===== config.mk =====
export PLATFORM = asap7
export DESIGN_NAME = vga_fb_write_ctrl
export DESIGN_NICKNAME = d
export VERILOG_FILES = /design/src/rtl/vga_fb_write_ctrl.sv
export SDC_FILE = /design/constraint.sdc
export NUM_CORES = 1
export LEC_CHECK = 0
export BUFFER_PORTS_ARGS = -buffer_cell BUFx2_ASAP7_75t_R
export CORE_MARGIN = 2
export CORE_UTILIZATION = 40
export CORNER = TC
export DETAILED_ROUTE_END_ITERATION = 8
export PLACE_DENSITY_LB_ADDON = 0.25
export SLEW_MARGIN = 30
export SYNTH_ARGS = -nofsm -noshare
export SYNTH_HDL_FRONTEND = slang
export SYNTH_SLANG_ARGS = --single-unit

===== constraint.sdc =====
# times in ps, capacitances in fF
create_clock -name CLK -period 710 [get_ports CLK]
set_clock_uncertainty 10 [all_clocks]
set_input_delay 106.5 -clock CLK [delete_from_list [all_inputs] [get_ports CLK]]
set_output_delay 106.5 -clock CLK [all_outputs]
set_load 2 [all_outputs]

===== src/rtl/vga_fb_write_ctrl.sv =====
`default_nettype none
// ============================================================================
// Module      : vga_fb_write_ctrl
// Description : Bus-mapped write controller in front of frame buffer port A
//               (160x120, 1 bpp, address {Y[6:0], X[7:0]}). Decodes an
//               8-register bus window, issues single-pixel writes, runs a
//               rectangle fill / clear-screen engine and arbitrates both onto
//               one buffer write per cycle. Also holds CONFIG_COLOURS.
//
// Ports       : CLK            system clock
//               RESET          synchronous active-high reset
//               BUS_ADDR[7:0]  bus address
//               BUS_DATA[7:0]  bus write data
//               BUS_WE         bus write strobe (one cycle per write)
//               FB_ADDR[14:0]  frame buffer address {Y,X}
//               FB_DATA        pixel value
//               FB_WE          frame buffer write enable
//               CONFIG_COLOURS {foreground, background} colours
//               BUSY           fill engine active
//               OVERRUN        sticky: queued pixel write was overwritten
//
// Options     : VGA_FB_AUTOINC_EN - when defined, each pixel write advances
//               X (wrapping into Y, Y wraps at the last row).
//
// Revision    : 1.0  initial release
// ============================================================================
module vga_fb_write_ctrl #(
  parameter logic [7:0]  BASE_ADDR    = 8'hB0,
  parameter int          SCREEN_W     = 160,
  parameter int          SCREEN_H     = 120,
  parameter logic [15:0] COLOUR_RESET = 16'h3333
) (
  input  logic        CLK,
  input  logic        RESET,
  input  logic [7:0]  BUS_ADDR,
  input  logic [7:0]  BUS_DATA,
  input  logic        BUS_WE,
  output logic [14:0] FB_ADDR,
  output logic        FB_DATA,
  output logic        FB_WE,
  output logic [15:0] CONFIG_COLOURS,
  output logic        BUSY,
  output logic        OVERRUN
);

  // Screen limits held at 9 bits so origin+size sums never wrap.
  localparam logic [8:0] c_SCREEN_W9 = 9'(SCREEN_W);
  localparam logic [8:0] c_SCREEN_H9 = 9'(SCREEN_H);

  typedef enum logic [1:0] {
    S_IDLE = 2'd0,
    S_FILL = 2'd1,
    S_DONE = 2'd2
  } state_t;

  state_t r_state, w_state_nxt;

  // Shadow registers written by the bus
  logic [7:0]  r_x, r_w;
  logic [6:0]  r_y, r_h;
  logic [15:0] r_colours;

  // Latched fill parameters and cursor
  logic [7:0]  r_fx0;
  logic [8:0]  r_fxe, r_fye;
  logic [7:0]  r_cx;
  logic [6:0]  r_cy;
  logic        r_fval;

  // One-entry pending slot for bus pixel writes that collide with the fill
  logic        r_pend_v;
  logic [14:0] r_pend_addr;
  logic        r_pend_data;

  // Registered outputs
  logic [14:0] r_fb_addr;
  logic        r_fb_data, r_fb_we, r_busy, r_overrun;

  // Decode / datapath wires
  logic [7:0] w_offs;
  logic       w_hit;
  logic       w_wr_y, w_wr_x, w_wr_pix, w_wr_w, w_wr_h, w_wr_clo, w_wr_chi, w_wr_cmd;
  logic       w_pix_ok, w_cmd_go, w_clear, w_sempty;
  logic [7:0] w_sx0;
  logic [6:0] w_sy0;
  logic [8:0] w_sxe_raw, w_sye_raw, w_sxe, w_sye;
  logic [7:0] w_bx0, w_curx, w_nx;
  logic [6:0] w_cury, w_ny;
  logic [8:0] w_bxe, w_bye;
  logic       w_fill_act, w_slot_load, w_slot_issue, w_direct, w_fill_emit;
  logic       w_xlast, w_last, w_fill_val;

  always_comb begin
    // Window decode by offset so any BASE_ADDR alignment works
    w_offs   = BUS_ADDR - BASE_ADDR;
    w_hit    = BUS_WE && (w_offs < 8'd8);
    w_wr_y   = w_hit && (w_offs[2:0] == 3'd0);
    w_wr_x   = w_hit && (w_offs[2:0] == 3'd1);
    w_wr_pix = w_hit && (w_offs[2:0] == 3'd2);
    w_wr_w   = w_hit && (w_offs[2:0] == 3'd3);
    w_wr_h   = w_hit && (w_offs[2:0] == 3'd4);
    w_wr_clo = w_hit && (w_offs[2:0] == 3'd5);
    w_wr_chi = w_hit && (w_offs[2:0] == 3'd6);
    w_wr_cmd = w_hit && (w_offs[2:0] == 3'd7);

    // Off-screen pixel writes are dropped before they reach the slot
    w_pix_ok = w_wr_pix && ({1'b0, r_x} < c_SCREEN_W9) && ({2'b00, r_y} < c_SCREEN_H9);

    // Start accepted only when fully idle (BUSY lingers one cycle after DONE)
    w_cmd_go = w_wr_cmd && (BUS_DATA[2] || BUS_DATA[0]) && (r_state == S_IDLE) && !r_busy;
    w_clear  = BUS_DATA[2];

    // Fill bounds as they would be latched by a start this cycle
    w_sx0     = w_clear ? 8'd0 : r_x;
    w_sy0     = w_clear ? 7'd0 : r_y;
    w_sxe_raw = {1'b0, w_sx0} + (w_clear ? c_SCREEN_W9 : {1'b0, r_w});
    w_sye_raw = {2'b00, w_sy0} + (w_clear ? c_SCREEN_H9 : {2'b00, r_h});
    w_sxe     = (w_sxe_raw > c_SCREEN_W9) ? c_SCREEN_W9 : w_sxe_raw;
    w_sye     = (w_sye_raw > c_SCREEN_H9) ? c_SCREEN_H9 : w_sye_raw;
    w_sempty  = (!w_clear && ((r_w == 8'd0) || (r_h == 7'd0)))
             || ({1'b0, w_sx0} >= c_SCREEN_W9) || ({2'b00, w_sy0} >= c_SCREEN_H9);

    // On the start cycle the engine works from the fresh values so the
    // first pixel can go out on the very next cycle.
    if (r_state == S_IDLE) begin
      w_bx0      = w_sx0;
      w_bxe      = w_sxe;
      w_bye      = w_sye;
      w_curx     = w_sx0;
      w_cury     = w_sy0;
      w_fill_val = BUS_DATA[1];
    end else begin
      w_bx0      = r_fx0;
      w_bxe      = r_fxe;
      w_bye      = r_fye;
      w_curx     = r_cx;
      w_cury     = r_cy;
      w_fill_val = r_fval;
    end

    w_fill_act = (r_state == S_FILL) || (w_cmd_go && !w_sempty);

    // Arbitration: a new bus pixel goes to the slot whenever the fill owns
    // the port or the slot is occupied (replacing it); a waiting slot entry
    // takes the port ahead of the fill; otherwise bus pixels go straight out.
    w_slot_load  = w_pix_ok && ((r_state == S_FILL) || r_pend_v);
    w_slot_issue = r_pend_v && !w_slot_load;
    w_direct     = w_pix_ok && !w_slot_load;
    w_fill_emit  = w_fill_act && !w_slot_issue && !w_direct;

    w_xlast = (({1'b0, w_curx} + 9'd1) == w_bxe);
    w_last  = w_xlast && (({2'b00, w_cury} + 9'd1) == w_bye);

    w_nx = w_curx;
    w_ny = w_cury;
    if (w_fill_emit) begin
      if (w_xlast) begin
        w_nx = w_bx0;
        w_ny = w_cury + 7'd1;
      end else begin
        w_nx = w_curx + 8'd1;
      end
    end

    w_state_nxt = r_state;
    case (r_state)
      S_IDLE: begin
        if (w_cmd_go) begin
          if (w_sempty || (w_fill_emit && w_last)) w_state_nxt = S_DONE;
          else                                     w_state_nxt = S_FILL;
        end
      end
      S_FILL:  if (w_fill_emit && w_last) w_state_nxt = S_DONE;
      S_DONE:  w_state_nxt = S_IDLE;
      default: w_state_nxt = S_IDLE;
    endcase
  end

  always_ff @(posedge CLK) begin
    if (RESET) r_state <= S_IDLE;
    else       r_state <= w_state_nxt;
  end

  always_ff @(posedge CLK) begin
    if (RESET) begin
      r_x         <= 8'd0;
      r_y         <= 7'd0;
      r_w         <= 8'd0;
      r_h         <= 7'd0;
      r_colours   <= COLOUR_RESET;
      r_fx0       <= 8'd0;
      r_fxe       <= 9'd0;
      r_fye       <= 9'd0;
      r_cx        <= 8'd0;
      r_cy        <= 7'd0;
      r_fval      <= 1'b0;
      r_pend_v    <= 1'b0;
      r_pend_addr <= 15'd0;
      r_pend_data <= 1'b0;
      r_fb_addr   <= 15'd0;
      r_fb_data   <= 1'b0;
      r_fb_we     <= 1'b0;
      r_busy      <= 1'b0;
      r_overrun   <= 1'b0;
    end else begin
      if (w_wr_y)   r_y            <= BUS_DATA[6:0];
      if (w_wr_x)   r_x            <= BUS_DATA;
      if (w_wr_w)   r_w            <= BUS_DATA;
      if (w_wr_h)   r_h            <= BUS_DATA[6:0];
      if (w_wr_clo) r_colours[7:0]  <= BUS_DATA;
      if (w_wr_chi) r_colours[15:8] <= BUS_DATA;

`ifdef VGA_FB_AUTOINC_EN
      // Advance the write position after every pixel write, raster order
      if (w_wr_pix) begin
        if ({1'b0, r_x} >= (c_SCREEN_W9 - 9'd1)) begin
          r_x <= 8'd0;
          if ({2'b00, r_y} >= (c_SCREEN_H9 - 9'd1)) r_y <= 7'd0;
          else                                      r_y <= r_y + 7'd1;
        end else begin
          r_x <= r_x + 8'd1;
        end
      end
`else
      // X/Y move only on explicit register writes
`endif

      if (w_cmd_go) begin
        r_fx0  <= w_sx0;
        r_fxe  <= w_sxe;
        r_fye  <= w_sye;
        r_fval <= BUS_DATA[1];
      end
      r_cx <= w_nx;
      r_cy <= w_ny;

      if (w_slot_load) begin
        r_pend_v    <= 1'b1;
        r_pend_addr <= {r_y, r_x};
        r_pend_data <= BUS_DATA[0];
        if (r_pend_v) r_overrun <= 1'b1;
      end else if (w_slot_issue) begin
        r_pend_v <= 1'b0;
      end

      r_fb_we <= 1'b0;
      if (w_slot_issue) begin
        r_fb_we   <= 1'b1;
        r_fb_addr <= r_pend_addr;
        r_fb_data <= r_pend_data;
      end else if (w_direct) begin
        r_fb_we   <= 1'b1;
        r_fb_addr <= {r_y, r_x};
        r_fb_data <= BUS_DATA[0];
      end else if (w_fill_emit) begin
        r_fb_we   <= 1'b1;
        r_fb_addr <= {w_cury, w_curx};
        r_fb_data <= w_fill_val;
      end

      // Covers FILL and DONE, plus the cycle the DONE state hands back
      r_busy <= (r_state != S_IDLE) || (w_state_nxt != S_IDLE);
    end
  end

  assign FB_ADDR        = r_fb_addr;
  assign FB_DATA        = r_fb_data;
  assign FB_WE          = r_fb_we;
  assign CONFIG_COLOURS = r_colours;
  assign BUSY           = r_busy;
  assign OVERRUN        = r_overrun;

endmodule
`default_nettype wire


==> results of run 1 <==
-- routing by layer --
metal / track usage [%] / routed length, um / vias to the layer above
M1: - / - / 3244
M2: 16.8 / 1110 / 4472
M3: 12.5 / 1120 / 403
M4: 2.87 / 246 / 25
M5: 1.19 / 26 / 0
M6: 0 / 0 / 0
M7: 0 / 0 / -
-- worst max-delay path, stage by stage, from the launching register on --
cell and delay [ps]:
DFFHQNx1 91, NAND2x2 58, OA31x2 50, OR5x1 61
NOR2x1 24, XNOR2x2 41, AOI221x1 21, AND5x1 47
AND5x1 79, AND2x2 40, AND3x1 25, AO21x2 17
-- cell usage after synthesis, types with 13 or more instances --
master | n | area share (%)
NAND2x1 | 102 | 7.7
XNOR2x2 | 26 | 3.6
AOI211x1 | 20 | 3.0
XOR2x2 | 13 | 1.8
OR2x2 | 30 | 2.3
BUFx2 | 70 | 4.4
DFFHQNx1 | 123 | 31
AO21x1 | 55 | 4.1
OA21x2 | 36 | 3.2
AND2x2 | 31 | 2.3
INVx1 | 74 | 2.8
NOR2x1 | 42 | 3.2
OR3x1 | 53 | 4.0
OA211x2 | 93 | 9.3
AND3x1 | 26 | 2.0
-- registers in the layout (all words and copies together) (netlist names) --
signal	cells
r_pend_v	1
r_cx	8
r_y	7
r_h	7
r_fx0	8
r_pend_data	1
r_cy	7
BUSY	1
OVERRUN	1
r_w	8
r_fxe	8
CONFIG_COLOURS	16
r_state	2
FB_ADDR	15
FB_DATA	1
r_fye	7
r_pend_addr	15
r_fval	1
FB_WE	1
r_x	8
-- cell families (layout without fill, tap and decap cells) --
group / count (synthesis) / in the layout / synth area share (%)
xor gates and xnor gates: 41 / 41 / 5.68
DFF: 123 / 123 / 30.9
and+or+nand+nor: 341 / 341 / 27.3
AOI/OAI and AO/OA: 261 / 261 / 27.0
buffers and inverters: 161 / 168 / 8.91
adders and majority gates: 2 / 2 / 0.226
-- power by group --
part           switching [mW]  leakage, nW  internal [mW]
combinational          0.0122         90.2        0.00626
clock                  0.0896         9.54          0.181
sequential           0.000416         26.8          0.206
total                   0.102          127          0.394
-- path summary, 6_finish.rpt --
check / endpoint / startpoint / slack [ps] / cells after the start
max: r_cy[4] / r_state[0] / 122 / 11
min: FB_ADDR[1] / r_pend_addr[1] / 47 / 1
max reg2reg: r_cy[4] / r_state[0] / 122 / 11
min reg2reg: FB_ADDR[1] / r_pend_addr[1] / 47 / 1
-- stage by stage --
step | utilization [%] | hold slack (ps)
2_1_floorplan | - | 45.9
3_3_place_gp | 41.4 | 47.2
3_5_place_dp | 41.4 | 47.5
4_1_cts | 43.7 | 46.2
5_1_grt | 43.7 | 43.9
6_report | 43.7 | 46.5
-- cell usage in the layout (no fill, tap or decap), types with 8 or more instances in the layout --
master | synthesis | routed
DFFHQNx1 | 123 | 123
NAND2x1 | 102 | 102
OA211x2 | 93 | 93
INVx1 | 74 | 73
AO21x1 | 55 | 55
BUFx2 | 70 | 54
OR3x1 | 53 | 53
NOR2x1 | 42 | 42
OA21x2 | 36 | 36
AND2x2 | 31 | 31
OR2x2 | 30 | 30
XNOR2x2 | 26 | 26
AND3x1 | 26 | 26
AOI211x1 | 20 | 20
BUFx10 | 0 | 19
XOR2x2 | 13 | 13
OR4x1 | 12 | 12
AND4x1 | 11 | 11
OA22x2 | 11 | 11
AND5x1 | 10 | 10
OAI21x1 | 9 | 9
NOR3x1 | 9 | 9
OR5x1 | 8 | 8
OA31x2 | 8 | 8
BUFx3 | 6 | 8
-- layout make-up --
class / count / area [um2] / area share [%]
repair buffers: 62 / 4.71 / 3.80
flip-flops and latches: 123 / 35.9 / 28.9
clock inverters: 4 / 0.335 / 0.271
multi-input cells: 645 / 70.0 / 56.5
well taps: 124 / 3.62 / 2.92
clock buffers: 27 / 6.04 / 4.87
inverters: 75 / 3.34 / 2.69
==> results.yml, run 1 <==
outcome:
  status: "completed"
clock_tree:
  clock_sinks: 123
  cts_tree: "done"
  cts_resized: 0
  clockRootBuffer: "BUFx4"
  clk_latency_ps: 84
  cts_setup_buffers: 0
  holdBufCountCts: 0
  clk_pin_slew_ps: 15
  cts_max_path_buffers: 2
  cts_buffers: 17
  cts.htree.levels: 4
route:
  wire_per_inst_um: 2.35
  drt_iter0_drc: 273
  via_per_inst: 7.68
  drt_pass1_iterations: 7
  drtAntennaViolNets: 0
  post-route-drc-count: 0
  vias: 8144
  routed_wl_mm: 2.50
floorplanning:
  initial_core_util_pct: 41.0
  core_area_um2: 284
  die_height_um: 21.0
  die_x_um: 21.0
  die_area_um2: 443
  placementRows: 62
  ios: 54
finish:
  final_nets: 943
  drive_gt1_share_pct: 37.8
  synthToLayoutAreaGrowth_pct: 6.61
  diodes: 0
  stdcell_area_um2: 124
  fill_cells: 1397
  stdcell_count: 1060
synthesis:
  synth.net_count: 948
  ys_warn_count: 1
  synthArstFlopShare_pct: 0
  synth_area_um2: 116
  syn_avg_cell_area_um2: 0.125
  syn_inst: 929
  synth-seq-area-share_pct: 30.9
  synthFlopType: "DFFHQNx1"
  ys_ff_latch: 123
  ys_types: 43
grt:
  grt_max_degree: 58
  grt_pass1_vias: 7005
  grt_pass1_wl_mm: 3.83
  grt_use_total_pct: 6.83
  gr-total-overflow: 0
timing:
  slew-limit-headroom_pct: 36.4
  setup_viol: 0
  finalCritPeriodShare_pct: 82.9
  hold_viol: 0
  tns_ps: 0
  period_needed_ps: 588
  rsz0062_at_grt: "false"
  drv_slew: 0
  tightest_slew_ps: 204
  fmax_ghz: 1.70
  final.setup.worst_slack_ps: 122
min_path:
  hold_class: "flip-flop to flip-flop"
pwr:
  ir_drop_mv: 1.67
  power.density_nw_per_um2: 4000
  power_mw: 0.496
  p_leak_nw: 127
setup_path:
  required_ps: 770
  crit_arrival_ps: 649
  cp-start-kind: "flip-flop"
  worstSetupEndpointType: "flip-flop"
  worstSetupPathType: "flip-flop to flip-flop"
  critPathMaxFanout: 21
placed_design:
  portBuffers: 53
  pre_cts_slack_ps: 91.3
  dp_cells: 1029
  hpwl_mm: 1.77
  place_congestion: 0.595
  dpl_cell_area_um2: 118
job:
  drv_cap: 0
(Power assumes the default switching activity.)
==> run 2: changes to the inputs <==
==> constraint.sdc (replaced) <==
# times in ps, capacitances in fF
create_clock -name CLK -period 570 [get_ports CLK]
set_clock_uncertainty 10 [all_clocks]
set_input_delay 85.5 -clock CLK [delete_from_list [all_inputs] [get_ports CLK]]
set_output_delay 85.5 -clock CLK [all_outputs]
set_load 2 [all_outputs]
==> run 2 against run 1 <==
Effect of this change:
- clock power increased by 19%
- sequential share of layout area decreased by 0.68 points
- final cell count increased by 3.1%
- largest cell class unchanged
- register-to-register slack got worse by 87 ps
- die area unchanged
- maximum frequency increased by 9.8%
- highest routed layer unchanged
- worst setup slack got worse by 87 ps
- critical path depth unchanged
==> results.yml, run 2 (same netlist as run 1, synthesis figures left out) <==
clock_tree:
  clk_pin_slew_ps: 17
  cts_tree: "done"
  clock_sinks: 123
  holdBufCountCts: 0
  cts_resized: 0
  clockRootBuffer: "BUFx4"
  cts_max_path_buffers: 2
  cts.htree.levels: 4
  cts_buffers: 17
  cts_setup_buffers: 0
  clk_latency_ps: 85
setup_path:
  critPathMaxFanout: 10
  slowest_stage: "DFFHQNx1"
  required_ps: 630
  r2r_start: "r_x[1]"
  cp_num_buf_inv: 1
  cp-start-kind: "flip-flop"
  r2r_cells: 11
  rrSetupSlack_ps: 34
  reg2reg_to: "r_cy[6]"
  critPathTopFamily: "simple AND/OR/NAND/NOR gates"
  worstSetupPathType: "flip-flop to flip-flop"
  path_cells: "INVx1 -> AO211x2 -> AO32x1 -> AO21x1 -> OA211x2 -> OR5x1 -> AND5x1 -> AND5x1 -> AND2x2 -> AND3x1 -> AO21x2"
  critPathMaxStageDelay_ps: 81
  crit_arrival_ps: 596
  cpMostUsedCell: "AND5x1"
  worstSetupEndpointType: "flip-flop"
finish:
  largest_reg_flops: 16
  synthToLayoutAreaGrowth_pct: 9.16
  diodes: 0
  drive_gt1_share_pct: 39.9
  mostFrequentLayoutCells: "DFFHQNx1, NAND2x1, OA211x2, INVx1, AO21x1"
  mostFrequentLayoutCell: "DFFHQNx1"
  final_util_pct: 44.7
  stdcell_count: 1093
  final_nets: 975
  stdcell_area_um2: 127
floorplanning:
  core_area_um2: 284
  die_area_um2: 443
  placementRows: 62
  ios: 54
  die_height_um: 21.0
  initial_core_util_pct: 41.0
  die_x_um: 21.0
placed_design:
  portBuffers: 53
  pre_cts_slack_ps: 12.5
  dp_cells: 1061
  hpwl_mm: 1.81
  place_congestion: 0.609
  dpl_cell_area_um2: 121
grt:
  grt_use_total_pct: 6.89
  grt_pass1_vias: 7245
  grt_pass1_wl_mm: 3.89
  gr-total-overflow: 0
  grt_max_degree: 88
pwr:
  ir_drop_mv: 2.00
  p_leak_nw: 133
  power_mw: 0.603
  power.density_nw_per_um2: 4760
timing:
  tns_ps: 0
  period_needed_ps: 536
  tightest_slew_ps: 220
  drv_slew: 0
  rsz0062_at_grt: "false"
  setup_viol: 0
  hold_viol: 0
  slew-limit-headroom_pct: 31.2
  finalCritPeriodShare_pct: 94.0
  fmax_ghz: 1.87
  final.setup.worst_slack_ps: 34.3
  hold_ws_ps: 26.0
outcome:
  status: "completed"
min_path:
  whs_path_depth: 2
  hold_class: "input port to flip-flop"
  whs_endpoint: "FB_ADDR[1]"
  hold_start: "RESET"
route:
  post-route-drc-count: 0
  drtAntennaViolNets: 0
  vias: 8272
  wire_per_inst_um: 2.30
  via_per_inst: 7.57
  drt_pass1_iterations: 4
  drt_iter0_drc: 236
  routed_wl_mm: 2.52
job:
  drv_cap: 0
run 2: power by group:
part | leakage [nW] | switching [mW] | internal [mW]
clock network | 8.91 | 0.120 | 0.202
registers | 26.8 | 0.000406 | 0.257
logic | 97.3 | 0.0154 | 0.00855
total | 133 | 0.136 | 0.467
run 2: worst max-delay path by stage:
stage / to / cells after the start / from / slack, ps
3_5_place_dp: r_cy[6] / 12 / BUS_DATA[2] / 12
3_3_place_gp: r_cy[5] / 12 / BUS_DATA[2] / 18
5_1_grt: r_cy[6] / 11 / r_x[1] / 19
6_report: r_cy[6] / 11 / r_x[1] / 34
2_1_floorplan: r_state[1] / 12 / BUS_DATA[2] / 47
4_1_cts: r_cy[6] / 11 / r_x[1] / 39
run 2: area by class of cell:
cell class	count	area, um2
timing repair buffer	94	7.80
inverter	75	3.34
tap	124	3.62
fill	1406	157
multi-input combinational	645	70.0
clock inverter	8	0.962
sequential	123	35.9
clock buffer	24	5.28
run 2: metal layers:
metal / global-route usage [%] / routed length, um
M2: 17.5 / 1160
M3: 12.2 / 1090
M4: 2.37 / 223
M5: 1.56 / 41
M6: 0 / 0
M7: 0 / 0
run 2: worst reg2reg max path: cells and delay by family, from the launching register on:
family,cells,stage delay [ps]
AND/OR/NAND/NOR,5,218
buffers and inverters,1,41
AO/OA/AOI/OAI,5,172
flip-flops,1,81
==> run 3: changes to the inputs <==
--- a/config.mk
+++ b/config.mk
@@ -6,6 +6,7 @@
 export NUM_CORES = 1
 export LEC_CHECK = 0
 export BUFFER_PORTS_ARGS = -buffer_cell BUFx2_ASAP7_75t_R
+export CORE_ASPECT_RATIO = 1.75
 export CORE_MARGIN = 2
 export CORE_UTILIZATION = 40
 export CORNER = TC
==> run 3 against run 2 <==
Effect of this change:
- design area rose by 2.7%
- critical endpoint is now r_cy[3]
- largest power group unchanged
- sequential cell count stayed put
- clock power rose by 22%
==> results.yml, run 3 (same netlist as run 1, synthesis figures left out) <==
setup_path:
  worstSetupPathType: "flip-flop to flip-flop"
  worstSetupEndpointType: "flip-flop"
  critPathLaunch: "r_w[1]"
  critPathMaxFanout: 9
  r2r_start: "r_w[1]"
  crit_arrival_ps: 579
  cp-start-kind: "flip-flop"
  required_ps: 623
route:
  drtAntennaViolNets: 0
  via_per_inst: 7.21
  wire_per_inst_um: 2.28
  drt_pass1_iterations: 4
  drt_iter0_drc: 201
  wl_m3_mm: 1.39
  vias: 8258
  top_layer: "M5"
  post-route-drc-count: 0
  m2_length_um: 973
  routed_wl_mm: 2.62
  m4_length_um: 194
timing:
  hold_viol: 0
  period_needed_ps: 526
  finalCritPeriodShare_pct: 92.2
  fmax_ghz: 1.90
  drv_slew: 0
  tns_ps: 0
  rsz0062_at_grt: "false"
  slew-limit-headroom_pct: 41.0
  tightest_slew_ps: 189
  final.setup.worst_slack_ps: 44.2
  setup_viol: 0
placed_design:
  pre_cts_slack_ps: 22.0
  hpwl_mm: 1.97
  portBuffers: 53
  place_congestion: 0.563
grt:
  grt_pass1_wl_mm: 4.04
  grt_max_degree: 53
  grt_use_total_pct: 7.11
  grt_pass1_vias: 7636
  gr-total-overflow: 0
clock_tree:
  cts_tree: "done"
  cts_max_path_buffers: 2
  cts_setup_buffers: 0
  cts_resized: 0
  clock_sinks: 123
  cts_buffers: 17
  clockRootBuffer: "BUFx8"
  clk_pin_slew_ps: 12
  cts.htree.levels: 4
  clk_latency_ps: 79
  holdBufCountCts: 0
floorplanning:
  core_area_um2: 283
  placementRows: 82
  die_height_um: 26.6
  die_x_um: 16.9
  ios: 54
  initial_core_util_pct: 41.0
  die_area_um2: 448
finish:
  diodes: 0
  mostFrequentLayoutCell: "DFFHQNx1"
  fill_cells: 1491
  largest_reg_flops: 16
  final_nets: 988
  drive_gt1_share_pct: 40.7
  synthToLayoutAreaGrowth_pct: 12.1
  final_util_pct: 46.0
  mostFrequentLayoutCells: "DFFHQNx1, NAND2x1, OA211x2, INVx1, AO21x1"
outcome:
  status: "completed"
pwr:
  ir_drop_mv: 2.35
  p_leak_nw: 137
  power.density_nw_per_um2: 5200
min_path:
  hold_start: "BUS_DATA[7]"
  hold_class: "input port to flip-flop"
job:
  drv_cap: 0
[run 3: cell types whose count changed in the layout (fill, tap and decap cells not counted), moves of 2 or more]
cell     previous run  this run
BUFx6f              4         2
BUFx16f             0        16
BUFx4f              1         4
BUFx10             19         2
INVx5               3         1
BUFx3              36        52
[run 3: path summary, 6_finish.rpt]
check	endpoint	slack, ps	cells after the start
worst max-delay path	r_cy[3]	44	12
worst min-delay path	CONFIG_COLOURS[15]	37	2
worst max register to register	r_cy[3]	44	12
worst min register to register	FB_ADDR[7]	42	1
[run 3: layout make-up]
cell class              count  area (um2)  area share [%]
flip-flops and latches    123        35.9            27.5
well taps                 164        4.78            3.67
multi-input cells         645        70.0            53.7
repair buffers            107        8.70            6.68
clock buffers              26        7.13            5.47
clock inverters             5       0.481           0.369
inverters                  75        3.34            2.56
[run 3: per-stage QoR]
stage                     hold slack [ps]  std cells  area [um2]  power (mW)
after global placement               47.3       1114         123       0.291
after global routing                 31.5       1145         130       0.693
after CTS                            33.5       1145         130       0.682
final                                36.7       1145         130       0.678
after detailed placement             47.5       1114         123       0.291
after floorplan                      45.9        929         116       0.284
[run 3: routing by layer]
metal / vias to the layer above / GRT usage [%]
M7: - / 0
M6: 0 / 0
M5: 0 / 2.23
M4: 40 / 2.13
M3: 350 / 15.6
M2: 4535 / 14.3
M1: 3333 / -
[run 3: where the power goes]
group | switching (mW) | internal, mW | leakage [nW]
sequential | 0.000390 | 0.259 | 26.8
combinational | 0.0159 | 0.00903 | 98.8
clock | 0.128 | 0.266 | 11.7
total | 0.144 | 0.534 | 137
[run 3: critical path, cell delays in order (launching register included)]
cell	delay, ps
DFFHQNx1	85
OAI21x1	35
AO211x2	34
AO32x1	36
AO21x1	30
OA211x2	52
BUFx3	29
NOR3x1	18
OA31x2	31
AND5x1	65
BUFx3	33
AND4x1	29
OR2x2	19
